$ cat src/rtl/mul_add_sub_pkg.sv
// Shared definitions for the sequential Booth multiply / add / subtract unit:
// operation encodings and the controller state type.
package mul_add_sub_pkg;

  // Operation select applied in the final (FIX) cycle
  localparam logic [1:0] OP_ADD = 2'b00;  // product + sext(in3)
  localparam logic [1:0] OP_SUB = 2'b01;  // product - sext(in3)
  localparam logic [1:0] OP_ACC = 2'b10;  // aluOut  + product
  localparam logic [1:0] OP_MUL = 2'b11;  // product only

  // Controller states
  typedef enum logic [1:0] {
    IDLE = 2'd0,
    RUN  = 2'd1,
    FIX  = 2'd2,
    DONE = 2'd3
  } state_t;

endpackage

$ cat src/rtl/mul_add_sub_seq_booth_step.sv
// One radix-2 Booth iteration: inspect {Q[0], Q[-1]}, add/subtract/hold the
// multiplicand into the N+1-bit partial product A, then shift {A, Q, Q[-1]}
// right arithmetically by one. Purely combinational.
module booth_step #(
  parameter int N = 4
) (
  input  logic [N:0]   i_a,    // partial product (upper half), N+1 bits
  input  logic [N-1:0] i_q,    // multiplier / lower product bits
  input  logic         i_qm1,  // Q[-1]
  input  logic [N:0]   i_m,    // multiplicand, sign-extended to N+1 bits
  output logic [N:0]   o_a,
  output logic [N-1:0] o_q,
  output logic         o_qm1
);

  logic [N:0] w_sum;

  // Select add, subtract or hold of the multiplicand from the Booth pair
  always_comb begin
    // NOTE: default assignment first so every path drives w_sum and no latch is inferred.
    w_sum = i_a;
    case ({i_q[0], i_qm1})
      2'b10:   w_sum = i_a - i_m;
      2'b01:   w_sum = i_a + i_m;
      default: w_sum = i_a;
    endcase
  end

  // Arithmetic shift right of the combined {A, Q, Q[-1]} register
  assign o_a   = {w_sum[N], w_sum[N:1]};
  assign o_q   = {w_sum[0], i_q[N-1:1]};
  assign o_qm1 = i_q[0];

endmodule

$ cat src/rtl/mul_add_sub_seq.sv
// Sequential signed multiplier with a post-multiply add / subtract /
// accumulate stage. A load captures all operands, N Booth steps run one per
// cycle, a single FIX cycle forms the W-bit result and overflow flag, and a
// DONE cycle presents a one-cycle done pulse (a load there restarts at once).
module mul_add_sub_seq
  import mul_add_sub_pkg::*;
#(
  parameter int N = 4,
  parameter int W = 2 * N
) (
  input  logic         clk,
  input  logic         rst,
  input  logic         load,
  input  logic [1:0]   op,
  input  logic [N-1:0] multiplier,
  input  logic [N-1:0] multiplicand,
  input  logic [N-1:0] in3,
  output logic [W-1:0] aluOut,
  output logic         busy,
  output logic         done,
  output logic         ovf
);

  localparam int             CW       = $clog2(N + 1);
  localparam logic [CW-1:0]  CNT_INIT = CW'(N);
  localparam logic [CW-1:0]  CNT_ONE  = CW'(1);

  state_t          r_state;
  logic [N:0]      r_a;
  logic [N-1:0]    r_q;
  logic            r_qm1;
  logic [N:0]      r_m;
  logic [N-1:0]    r_in3;
  logic [1:0]      r_op;
  logic [CW-1:0]   r_cnt;
  logic [W-1:0]    r_alu_out;
  logic            r_busy;
  logic            r_done;
  logic            r_ovf;

  logic [N:0]      w_a_nxt;
  logic [N-1:0]    w_q_nxt;
  logic            w_qm1_nxt;
  logic [W-1:0]    w_product;
  logic [W-1:0]    w_in3_ext;
  logic [W-1:0]    w_result;
  logic            w_ovf;

  booth_step #(.N(N)) u_booth_step (
    .i_a   (r_a),
    .i_q   (r_q),
    .i_qm1 (r_qm1),
    .i_m   (r_m),
    .o_a   (w_a_nxt),
    .o_q   (w_q_nxt),
    .o_qm1 (w_qm1_nxt)
  );

  // After N steps the low N bits of A over Q hold the exact 2N-bit product
  assign w_product = {r_a[N-1:0], r_q};
  assign w_in3_ext = {{(W - N){r_in3[N-1]}}, r_in3};

  // Final W-bit add/sub/accumulate with signed-overflow detection
  always_comb begin
    w_result = w_product;
    w_ovf    = 1'b0;
    case (r_op)
      OP_ADD: begin
        w_result = w_product + w_in3_ext;
        w_ovf    = (w_product[W-1] == w_in3_ext[W-1]) && (w_result[W-1] != w_product[W-1]);
      end
      OP_SUB: begin
        w_result = w_product - w_in3_ext;
        w_ovf    = (w_product[W-1] != w_in3_ext[W-1]) && (w_result[W-1] != w_product[W-1]);
      end
      OP_ACC: begin
        w_result = r_alu_out + w_product;
        w_ovf    = (r_alu_out[W-1] == w_product[W-1]) && (w_result[W-1] != r_alu_out[W-1]);
      end
      default: begin
        w_result = w_product;
        w_ovf    = 1'b0;
      end
    endcase
  end

  // Controller FSM with registered outputs; reset clears every register
  always_ff @(posedge clk) begin
    // NOTE: non-blocking assignments so all registers update from pre-edge values.
    if (rst) begin
      r_state   <= IDLE;
      r_a       <= '0;
      r_q       <= '0;
      r_qm1     <= 1'b0;
      r_m       <= '0;
      r_in3     <= '0;
      r_op      <= OP_ADD;
      r_cnt     <= '0;
      r_alu_out <= '0;
      r_busy    <= 1'b0;
      r_done    <= 1'b0;
      r_ovf     <= 1'b0;
    end else begin
      case (r_state)
        IDLE, DONE: begin
          r_done <= 1'b0;
          if (load) begin
            r_a     <= '0;
            r_q     <= multiplier;
            r_qm1   <= 1'b0;
            r_m     <= {multiplicand[N-1], multiplicand};
            r_in3   <= in3;
            r_op    <= op;
            r_cnt   <= CNT_INIT;
            r_busy  <= 1'b1;
            r_state <= RUN;
          end else begin
            r_state <= IDLE;
          end
        end
        RUN: begin
          r_a   <= w_a_nxt;
          r_q   <= w_q_nxt;
          r_qm1 <= w_qm1_nxt;
          r_cnt <= r_cnt - CNT_ONE;
          if (r_cnt == CNT_ONE) begin
            r_state <= FIX;
          end
        end
        FIX: begin
          r_alu_out <= w_result;
          r_ovf     <= w_ovf;
          r_busy    <= 1'b0;
          r_done    <= 1'b1;
          r_state   <= DONE;
        end
        default: begin
          r_state <= IDLE;
        end
      endcase
    end
  end

  assign aluOut = r_alu_out;
  assign busy   = r_busy;
  assign done   = r_done;
  assign ovf    = r_ovf;

endmodule
$ cat config.mk
export PLATFORM = asap7
export DESIGN_NAME = mul_add_sub_seq
export DESIGN_NICKNAME = d
export VERILOG_FILES = /design/src/rtl/mul_add_sub_pkg.sv /design/src/rtl/mul_add_sub_seq_booth_step.sv /design/src/rtl/mul_add_sub_seq.sv
export SDC_FILE = /design/constraint.sdc
export NUM_CORES = 1
export LEC_CHECK = 0
export ABC_CLOCK_PERIOD_IN_PS = 430
export BUFFER_PORTS_ARGS = -buffer_cell BUFx2_ASAP7_75t_R
export CAP_MARGIN = 20
export CORE_ASPECT_RATIO = 1.4
export CORE_MARGIN = 1
export CORE_UTILIZATION = 35
export CORNER = BC
export DETAILED_ROUTE_END_ITERATION = 10
export GPL_ROUTABILITY_DRIVEN = 1
export PLACE_DENSITY = 0.63
export SLEW_MARGIN = 20
export SYNTH_ARGS = -nofsm -noshare
export SYNTH_HDL_FRONTEND = slang
export SYNTH_SLANG_ARGS = --single-unit
export TNS_END_PERCENT = 30
$ cat constraint.sdc
# times in ps, capacitances in fF
create_clock -name clk -period 430 [get_ports clk]
set_input_delay 43 -clock clk [delete_from_list [all_inputs] [get_ports clk]]
set_output_delay 43 -clock clk [all_outputs]
set_load 1 [all_outputs]
==> metrics.md, run 1 <==
| Metric | Value |
|---|---|
| Status | complete, no violations |
| Cell Chain, Critical Path | AND2x2 -> FAx1 -> INVx1 -> FAx1 -> INVx1 -> AND4x1 -> OA21x2 -> XNOR2x2 -> OA211x2 -> OA211x2 -> AOI221x1 |
| Worst path bufs/invs | 2 |
| Post-Route WL | around 850 microns |
| Clock-pin slew on the worst setup and hold paths | between 15 and 20 ps |
| WL M4 | 59 microns |
| Critical Path RT | 459 ps |
| Syn_nets | 365 |
| Antenna Cells | 0 |
| Pre-CTS WS | 119 ps |
| TritonCTS buffer count | 5 |
| Overall power | 0.000422 W |
| Die Ht | approximately 15 microns |
| Top_reg_cell synth | DFFHQNx1 |
| Rel. slew slack | 51.4% |
| Post-CTS setup buffers | 0 |
| Slowest stage cell, crit path | DFFHQNx1 |
| Final hold vios | 0 |
| Mapped Cells | around 340 |
| Max-slew violations | 0 |
| Hpwl dp | 621 microns |
| Max Clock Skew | 2.34 ps |
| DRT antenna net count | 0 |
| Clk sink count | 35 |
| Pwr/cell area | 9070 nW/um^2 |
| Measured slew at the worst slew-check pin | approximately 160 ps |
| Core area | 120 sq um |
| Hold buffer count at CTS | 0 |
| IO Count | 28 |
| CTS max path bufs | 2 |
| Synth Warn # | 1 |
| Vias per Instance | roughly 6.8 |
| Post-cts resize count | 0 |
| Max stage delay on crit path | 70 ps |
| Setup Crit Path Kind | flip-flop to flip-flop |
| Starting Density | 35.6% |
| Placed inst area | 45.3 sq um |
| Max Cap Viol | 0 |
| M2 WL | 308 microns |
| Gr ovfl total | 0 |
| Unrepaired setup endpoints after global routing | false |
| Hold WC Path Type | input pin to flip-flop |
| Die Area | 171 sq um |
| Design area | 46.5 sq um |
| CTS tree | done |
| Async SR Flop Fraction | 0% |
| Row cnt | 48 |
| H-tree depth | 2 |
| Fin crit share | 72.7% |
| Routed len/inst | 1.89 microns |
| Drt pass-1 iters | 4 |
| Number of global-route vias before repair | 2,829 |
| Top delay family on crit path | compound AO/OA/AOI/OAI gates |
| Global-route wire length before repair | 1350 microns |
| Fillers | 629 |
| Area Overhead vs Synth | 8.47% |
| Mean post-synth cell area | 0.125 sq um |
| M3 WL | 446 microns |
| Final Util | around 39% |
| Endpoints failing setup | 0 |
| Worst VDD drop | 2200 uV |
| CP arrival | 342 ps |
| Leakage | ~30 nW |
| Pin count of the biggest net entering global routing | 25 |
| Cell taking the most area after synthesis | DFFHQNx1 |
| #FFs+latches synth | 35 |
| Highest clock rate | 3200 MHz |
| Register area share after synthesis | 23.8% |
| Remaining DRCs | 0 |
| Worst Setup Slack, final | 117 ps |
| Crit. End Element | flip-flop |
| Netlist cell types | 45 |
| Nets | 375 |
| Gpl congestion | ~0.56 |
| Setup TNS | 0 ps |
| I/O Buffers | 27 |
| Area contributors post-synth | DFFHQNx1 24%, XNOR2x2 9.4%, OA211x2 6.3% |
| Tmin final | 313 ps |
| Post-Syn Area | 42.9 sq um |
| Critical Path Fanout Max | 13 |
| Clock Latency Late Sink | 42 ps |
| Total GRT Usage | 6.19% |
| Share of post-route cells with drive strength above 1 | a little over two fifths |
| Number of DRC markers in iteration 0 | slightly below 60 |
| Setup crit start kind | flip-flop |
| Top-area cell type share of the netlist area | a little under a quarter |
| Vias | 3,061 |
| Die Wd | 11.4 microns |
| Root Buffer | BUFx4 |
-- metrics by stage --
step                      std cells  hold slack, ps
after floorplan                 342            45.1
after global placement          441            47.0
after detailed placement        441            48.1
after CTS                       449            18.4
after global routing            449            17.4
final                           449            19.1
-- per-layer routing --
metal  global-route usage, %  vias to the layer above  share of wire [%]
M7                         0                        -                  0
M6                         0                        0                  0
M5                      2.17                        0                3.8
M4                      1.32                       24                7.0
M3                      13.3                      159                 53
M2                      13.1                     1693                 36
M1                         -                     1185                  -
-- cells in the mapped netlist, types with 2 or more instances --
cell	n
OA22x2	3
NAND2x1	30
AO21x1	9
OA211x2	23
AO32x1	6
AO221x1	5
FAx1	6
NOR2x1	10
AND3x1	9
BUFx6f	6
MAJx2	13
BUFx4f	2
OA21x2	14
AND4x1	4
AOI21x1	5
INVx1	43
OR2x2	7
BUFx3	3
OR3x1	11
OR5x1	3
AND2x2	14
DFFHQNx1	35
OR3x2	2
AOI211x1	5
XOR2x2	10
OR4x1	5
AO22x1	4
BUFx2	11
XNOR2x2	25
OAI22x1	2
OA222x2	2
AOI221x1	2
-- worst reg2reg max path: stages (launching register included) --
cell	delay, ps
DFFHQNx1	70
AND2x2	28
FAx1	18
INVx1	16
FAx1	26
INVx1	19
AND4x1	24
OA21x2	16
XNOR2x2	24
OA211x2	21
OA211x2	28
AOI221x1	11
-- path summary, 6_finish.rpt --
kind	startpoint	endpoint	slack, ps	depth (start not counted)
min reg2reg	aluOut[7]$_SDFFE_PP0P_	aluOut[7]$_SDFFE_PP0P_	48	1
max	r_q[0]$_SDFFE_PP0P_	aluOut[7]$_SDFFE_PP0P_	117	11
min	in3[2]	r_in3[2]$_SDFFE_PP0P_	19	2
max reg2reg	r_q[0]$_SDFFE_PP0P_	aluOut[7]$_SDFFE_PP0P_	117	11
-- cell families after synthesis --
family          Yosys count  synth area share, %
flops                    35                 23.8
fa+ha+maj                19                 6.83
xor+xnor                 36                 13.5
compound gates           83                 24.0
buf+inv                  69                 10.3
simple gates            100                 21.6
-- cell type report --
class | count | area (sq um) | area share (%)
Tap cell | 96 | 2.80 | 6.02
Timing Repair Buffer | 27 | 1.97 | 4.23
Inverter | 45 | 2.03 | 4.36
Sequential cell | 35 | 10.2 | 21.9
Clock buffer | 8 | 1.25 | 2.70
Multi-Input combinational cell | 238 | 28.3 | 60.8
-- state kept, by name, indices dropped and copies added, names as in the netlist --
| name | flops |
|---|---|
| r_op | 2 |
| r_m | 4 |
| r_qm1 | 1 |
| r_in3 | 4 |
| busy | 1 |
| ovf | 1 |
| r_state | 2 |
| r_a | 4 |
| r_q | 4 |
| r_cnt | 3 |
| aluOut | 8 |
| done | 1 |
-- placed cells by master, fill, tap and decap left out, types with 3 or more instances in the layout --
cell type / netlist / routed
AND3x1: 9 / 9
MAJx2: 13 / 13
OR5x1: 3 / 3
OA211x2: 23 / 23
XOR2x2: 10 / 10
AO221x1: 5 / 5
OR4x1: 5 / 5
OR2x2: 7 / 7
OA21x2: 14 / 14
AO22x1: 4 / 4
NAND2x1: 30 / 30
DFFHQNx1: 35 / 35
AND4x1: 4 / 4
AO32x1: 6 / 6
AOI211x1: 5 / 5
OA22x2: 3 / 3
INVx1: 43 / 43
BUFx4: 1 / 5
XNOR2x2: 25 / 25
AND2x2: 14 / 14
AO21x1: 9 / 9
FAx1: 6 / 6
BUFx2: 11 / 28
AOI21x1: 5 / 5
NOR2x1: 10 / 10
OR3x1: 11 / 11
-- report_power, final --
group / switching (W) / internal, W
sequential: 0.0000237 / 0.000136
combinational: 0.0000592 / 0.0000799
clock: 0.0000461 / 0.0000773
No activity file was read; power rests on OpenSTA's default activity.
==> run 2, diff against run 1 <==
Settings changed: ABC_CLOCK_PERIOD_IN_PS 430 to 285, PLACE_DENSITY 0.63 to 0.64.
Clock period 430 ps to 285 ps, I/O delays scaled along.
==> run 2 against run 1 <==
Effect of this change:
- hold slack got worse by 15 ps
- power rose by 65%
- clock skew rose by 0.13 ps
- maximum frequency is 14% higher
- critical path depth up 1
- cell area is 4.2% higher
- count of clock-buffer cells in the layout stayed put
- register-to-register slack worse by 110 ps
- via count fell by 0.16%
- setup slack got worse by 110 ps
==> metrics.md, run 2 (synthesis gave the netlist of run 1 again) <==
| Metric | Value |
|---|---|
| Status | complete, no violations |
| Endpoints failing setup | 0 |
| Worst reg2reg endpoint | aluOut[7]$_SDFFE_PP0P_ |
| H-tree depth | 2 |
| Area Overhead vs Synth | 13.1% |
| Die Ht | 15.1 microns |
| Hpwl dp | 656 microns |
| TritonCTS buffer count | 5 |
| Most common cell after layout, fill and taps aside | INVx1 |
| Row cnt | 48 |
| Remaining DRCs | 0 |
| Worst r2r path cells | 12 |
| IO Count | 28 |
| I/O Buffers | 27 |
| CTS max path bufs | 2 |
| Pwr/cell area | 14,300 nW/um^2 |
| Rel. slew slack | 62.9% |
| Max-slew violations | 0 |
| Critical Path Fanout Max | 3 |
| Routed len/inst | 1.86 microns |
| Core area | 120 sq um |
| Tmin final | 275 ps |
| Measured slew at the worst slew-check pin | 119 ps |
| Root Buffer | BUFx4 |
| Hold WC Path Type | input pin to flip-flop |
| Setup crit start kind | flip-flop |
| Gr ovfl total | 0 |
| Post-Route WL | around 870 microns |
| Pin count of the biggest net entering global routing | 25 |
| Total GRT Usage | under 10% |
| Post-cts resize count | 0 |
| Worst VDD drop | 3640 uV |
| Final hold vios | 0 |
| CTS tree | done |
| Die Wd | 11.4 microns |
| Vias per Instance | 6.56 |
| Share of post-route cells with drive strength above 1 | 46.2% |
| Number of flip-flops in the largest register | 8 |
| Setup Crit Path Kind | flip-flop to flip-flop |
| Highest clock rate | 3640 MHz |
| Die Area | 171 sq um |
| FF-to-FF setup slack | 10 ps |
| Min-delay src | in3[2] |
| Antenna Cells | 0 |
| Worst Setup Slack, final | 10.0 ps |
| Vias | 3,056 |
| Max Cap Viol | 0 |
| Leakage | roughly 33 nW |
| Fin crit share | 96.5% |
| Nets | 392 |
| Unrepaired setup endpoints after global routing | false |
| Number of global-route vias before repair | 2,935 |
| Setup TNS | 0 ps |
| Crit. End Element | flip-flop |
| Clk sink count | 35 |
| Hold buffer count at CTS | 0 |
| Gpl congestion | between 0.5 and 0.6 |
| Starting Density | a little over a third |
| Post-CTS setup buffers | 0 |
| Overall power | between 0.0006 and 0.0007 W |
| Most frequent cells in the layout | 43 x INVx1, 35 x DFFHQNx1, 30 x NAND2x1 |
| Max Clock Skew | ~2.5 ps |
| Final hold slack | 3.82 ps |
| Worst flop-to-flop path startpoint | r_in3[0]$_SDFFE_PP0P_ |
| Origin of the worst setup path | r_in3[0]$_SDFFE_PP0P_ |
| Pre-CTS WS | 6.67 ps |
| Number of DRC markers in iteration 0 | 34 |
| CP arrival | 305 ps |
| Clock-pin slew on the worst setup and hold paths | about 19 ps |
| Critical path capture point | aluOut[7]$_SDFFE_PP0P_ |
| Drt pass-1 iters | 5 |
| DRT antenna net count | 0 |
| Clock Latency Late Sink | 42 ps |
| Critical Path RT | 315 ps |
| Global-route wire length before repair | 1400 microns |
==> run 2: cell types whose count changed in the layout (fill, tap and decap cells not counted), sizes merged <==
cell	previous run	this run
BUF	35	52
==> run 2: per-layer routing <==
layer	wire (microns)	GRT usage, %
M7	0	0
M6	0	0
M5	24	1.96
M4	42	1.44
M3	474	14.3
M2	324	13.4
==> run 2: through the flow <==
step,utilization (%),cell area (sq um),instances
after floorplan,-,43.0,342
after global placement,38.9,46.9,458
after detailed placement,38.9,46.9,458
after CTS,40.3,48.5,466
after global routing,40.3,48.5,466
final,40.3,48.5,466
==> run 2: layout make-up <==
class	instances	area, sq um
repair buffers	44	3.51
clock buffers	8	1.62
inverters	45	2.03
multi-input cells	238	28.3
fillers	604	71.9
well taps	96	2.80
flip-flops and latches	35	10.2
==> run 2: worst max-delay path, stage by stage, from the launching register on <==
cell and delay (ps):
DFFHQNx1 39, INVx1 12, AND2x4 15, FAx1 17, INVx1 14, FAx1 25
INVx1 18, AND4x1 23, OA21x2 16, XNOR2x2 24, OA211x2 21, OA211x2 26
AOI221x1 11
==> run 2: how the worst min path moves through the flow <==
| stage | to | slack (ps) | cells past startpoint |
|---|---|---|---|
| floorplan | aluOut[2]$_SDFFE_PP0P_ | 34 | 2 |
| global placement | aluOut[7]$_SDFFE_PP0P_ | 47 | 1 |
| detailed placement | aluOut[7]$_SDFFE_PP0P_ | 48 | 1 |
| CTS | r_in3[2]$_SDFFE_PP0P_ | 3 | 2 |
| global route | r_in3[2]$_SDFFE_PP0P_ | 2 | 2 |
| finish | r_in3[2]$_SDFFE_PP0P_ | 4 | 2 |
==> run 2: power by group <==
group	switching, W	internal (W)	leakage [nW]	total, W
clock	0.0000747	0.000159	1.52	0.000233
combinational	0.000107	0.000129	25.3	0.000236
sequential	0.0000210	0.000205	5.68	0.000226
total	0.000203	0.000492	32.5	0.000695
==> run 3, diff against run 2 <==
Settings changed: SYNTH_HIERARCHICAL from default to 1, SYNTH_MINIMUM_KEEP_SIZE from default to 0.
==> run 3 against run 2 <==
Effect of this change:
- sequential power barely moved
- maximum frequency is 3.1% higher
- combinational power rose by 6%
- clock power decreased by 19%
- count of clock-buffer cells in the layout decreased by 1
- power decreased by 4.0%
- flip-flop and latch count rose by 1
- synthesized cell count is 8.2% higher
- largest cell class unchanged
==> metrics.md, run 3 <==
| Metric | Value |
|---|---|
| CTS max path bufs | 2 |
| Hold WC Path Type | input pin to flip-flop |
| Vias per Instance | 6.55 |
| Finished Layout Cells | 488 |
| Vias | 3,194 |
| Register area share after synthesis | between 20% and 30% |
| Pwr/cell area | 13,300 nW/um^2 |
| Most common cell after layout, fill and taps aside | INVx1 |
| DRT antenna net count | 0 |
| Mean post-synth cell area | 0.122 sq um |
| Post-cts resize count | 0 |
| Worst VDD drop | around 3100 uV |
| Setup Crit Path Kind | flip-flop to flip-flop |
| Clk pwr share | 28.3% |
| Clk sink count | 36 |
| Origin of the worst setup path | r_q[0]$_SDFFE_PP0P_ |
| Hold Crit Depth | 2 |
| Root Buffer | BUFx4 |
| Endpoints failing setup | 0 |
| Area contributors post-synth | DFFHQNx1 23%, NAND2x1 7.2%, XNOR2x2 7.1% |
| Nets | 412 |
| Min-delay src | rst |
| # placed instances | 480 |
| Hold path endpoint | r_state[1]$_SDFFE_PP0P_ |
| Netlist cell types | 42 |
| Post-CTS setup buffers | 0 |
| Drt pass-1 iters | 4 |
| Highest clock rate | about 3800 MHz |
| TritonCTS buffer count | 5 |
| Crit. End Element | flip-flop |
| Async SR Flop Fraction | 0% |
| Gpl congestion | 0.566 |
| Final hold vios | 0 |
| Die Wd | 11.6 microns |
| Total GRT Usage | 6.09% |
| Tmin final | between 200 and 300 ps |
| Top-count cell post-synth | INVx1 |
| Share of post-route cells with drive strength above 1 | between 40% and 50% |
| Antenna Cells | 0 |
| Leakage | ~34 nW |
| Top-area cell type share of the netlist area | about 23% |
| Measured slew at the worst slew-check pin | 135 ps |
| Clock Latency Late Sink | between 40 and 50 ps |
| Max stage delay on crit path | ~49 ps |
| Gr ovfl total | 0 |
| Clock-pin slew on the worst setup and hold paths | about 18 ps |
| Power share of the sequential group | 34.2% |
| Most frequent cells in the layout | 40 x INVx1, 37 x NAND2x1, 35 x DFFHQNx1 |
| Unrepaired setup endpoints after global routing | false |
| CP arrival | 297 ps |
| Combinational share of power | a little under two fifths |
| Post-Route WL | roughly 880 microns |
| I/O Buffers | 27 |
| Mapped Cells | 370 |
| CTS tree | done |
| Fin crit share | between 90% and 100% |
| Remaining DRCs | 0 |
| Number of flip-flops in the largest register | 8 |
| Rel. slew slack | 58.0% |
| Critical Path Fanout Max | 6 |
| Worst reg2reg endpoint | aluOut[5]$_SDFFE_PP0P_ |
| Max Clock Skew | 2.46 ps |
| NetSw | 0.000215 W |
| Setup crit start kind | flip-flop |
| Die Area | 179 sq um |
| Routed len/inst | between 1.5 and 2 microns |
| Hpwl dp | 673 microns |
| Cell Chain, Critical Path | NOR2x1 -> FAx1 -> INVx1 -> FAx1 -> BUFx3 -> OR4x1 -> NAND2x1 -> NAND3x1 -> OA211x2 -> OA211x2 -> AOI221x1 |
| Status | complete, no violations |
| Max-slew violations | 0 |
| Worst flop-to-flop path startpoint | r_q[0]$_SDFFE_PP0P_ |
| Core area | ~130 sq um |
| Pin count of the biggest net entering global routing | 30 |
| #FFs+latches synth | 36 |
| FF-to-FF setup slack | 18 ps |
| H-tree depth | 2 |
| Slowest stage cell, crit path | DFFHQNx1 |
| IO Count | 28 |
| Final Util | about two fifths |
| Synth Warn # | 33 |
| Critical Path RT | around 320 ps |
| Power Internal | 0.000453 W |
| Post-Syn Area | 45.3 sq um |
| Number of DRC markers in iteration 0 | 75 |
| Hold buffer count at CTS | 0 |
| Row cnt | 49 |
| Cell taking the most area after synthesis | DFFHQNx1 |
| Worst r2r path cells | 11 |
| Number of global-route vias before repair | 3,087 |
| Syn_nets | ~400 |
| Switching Share | 32.1% |
| Max Cap Viol | 0 |
| Global-route wire length before repair | 1440 microns |
| Starting Density | between 30 and 40% |
| Top_reg_cell synth | DFFHQNx1 |
| Die Ht | 15.5 microns |
| Top post-synthesis cells by count | 40 x INVx1, 37 x NAND2x1, 36 x DFFHQNx1 |
| Area Overhead vs Synth | 10.6% |
[run 3: cell types whose count changed after synthesis, sizes merged, moves of 5 or more]
cell / previous run / this run
AND3: 9 / 16
BUF: 24 / 31
NAND2: 30 / 37
AO21: 9 / 15
OA21: 14 / 20
AND2: 15 / 20
OR3: 13 / 8
[run 3: area by class of cell]
cell class | count | area [sq um]
multi-input combinational | 254 | 29.7
sequential | 36 | 10.5
timing repair buffer | 43 | 3.37
clock inverter | 1 | 0.0729
fill | 641 | 76.4
tap | 98 | 2.86
clock buffer | 7 | 1.18
inverter | 49 | 2.35
[run 3: power by group through the flow]
stage | clock (W) | sequential [W] | combinational (W)
after floorplan | 0 | 0.000230 | 0.000235
after global placement | 0 | 0.000235 | 0.000248
after detailed placement | 0 | 0.000235 | 0.000250
after CTS | 0.000192 | 0.000228 | 0.000250
after global routing | 0.000197 | 0.000229 | 0.000260
final | 0.000189 | 0.000228 | 0.000250
[run 3: worst max-delay path, delay by kind of cell (launching register included)]
family	cells	cell delay [ps]
compound gates	3	65
simple gates	4	64
flops	1	49
buf+inv	2	36
fa+ha+maj	2	40
[run 3: how the worst max path moves through the flow]
stage                                   endpoint  slack [ps]
after CTS                 aluOut[5]$_SDFFE_PP0P_          19
after floorplan              r_a[4]$_SDFFE_PP0P_        -0.7
final                     aluOut[5]$_SDFFE_PP0P_          18
after detailed placement     r_a[4]$_SDFFE_PP0P_          18
after global placement       r_a[3]$_SDFFE_PP0P_          21
after global routing      aluOut[5]$_SDFFE_PP0P_           9
[run 3: logic make-up after synthesis]
family	share of synthesized area [%]
adder cells (fa/ha/maj)	6.48
flip-flops	23.2
buffers and inverters	11.1
AND/OR/NAND/NOR	21.6
XOR/XNOR	10.7
AO/OA/AOI/OAI	26.9
[run 3: per-layer routing]
layer	track usage [%]	part of all wire [%]	routed length (microns)
M6	0	0	0
M3	13.7	55	485
M2	12.4	37	324
M7	0	0	0
M4	1.38	6.0	53
M5	1.72	1.9	17
[run 3: metrics by stage]
stage                     power, W  setup WS (ps)  hold WS [ps]  cell area (sq um)  TNS [ps]
final                     0.000668           18.4          2.61               50.1         0
after global routing      0.000686           9.07          1.41               50.1         0
after CTS                 0.000671           18.5          2.88               50.1         0
after detailed placement  0.000485           18.3          46.9               48.8         0
after global placement    0.000483           21.5          46.7               48.8         0
after floorplan           0.000464         -0.678          38.2               45.3    -0.678
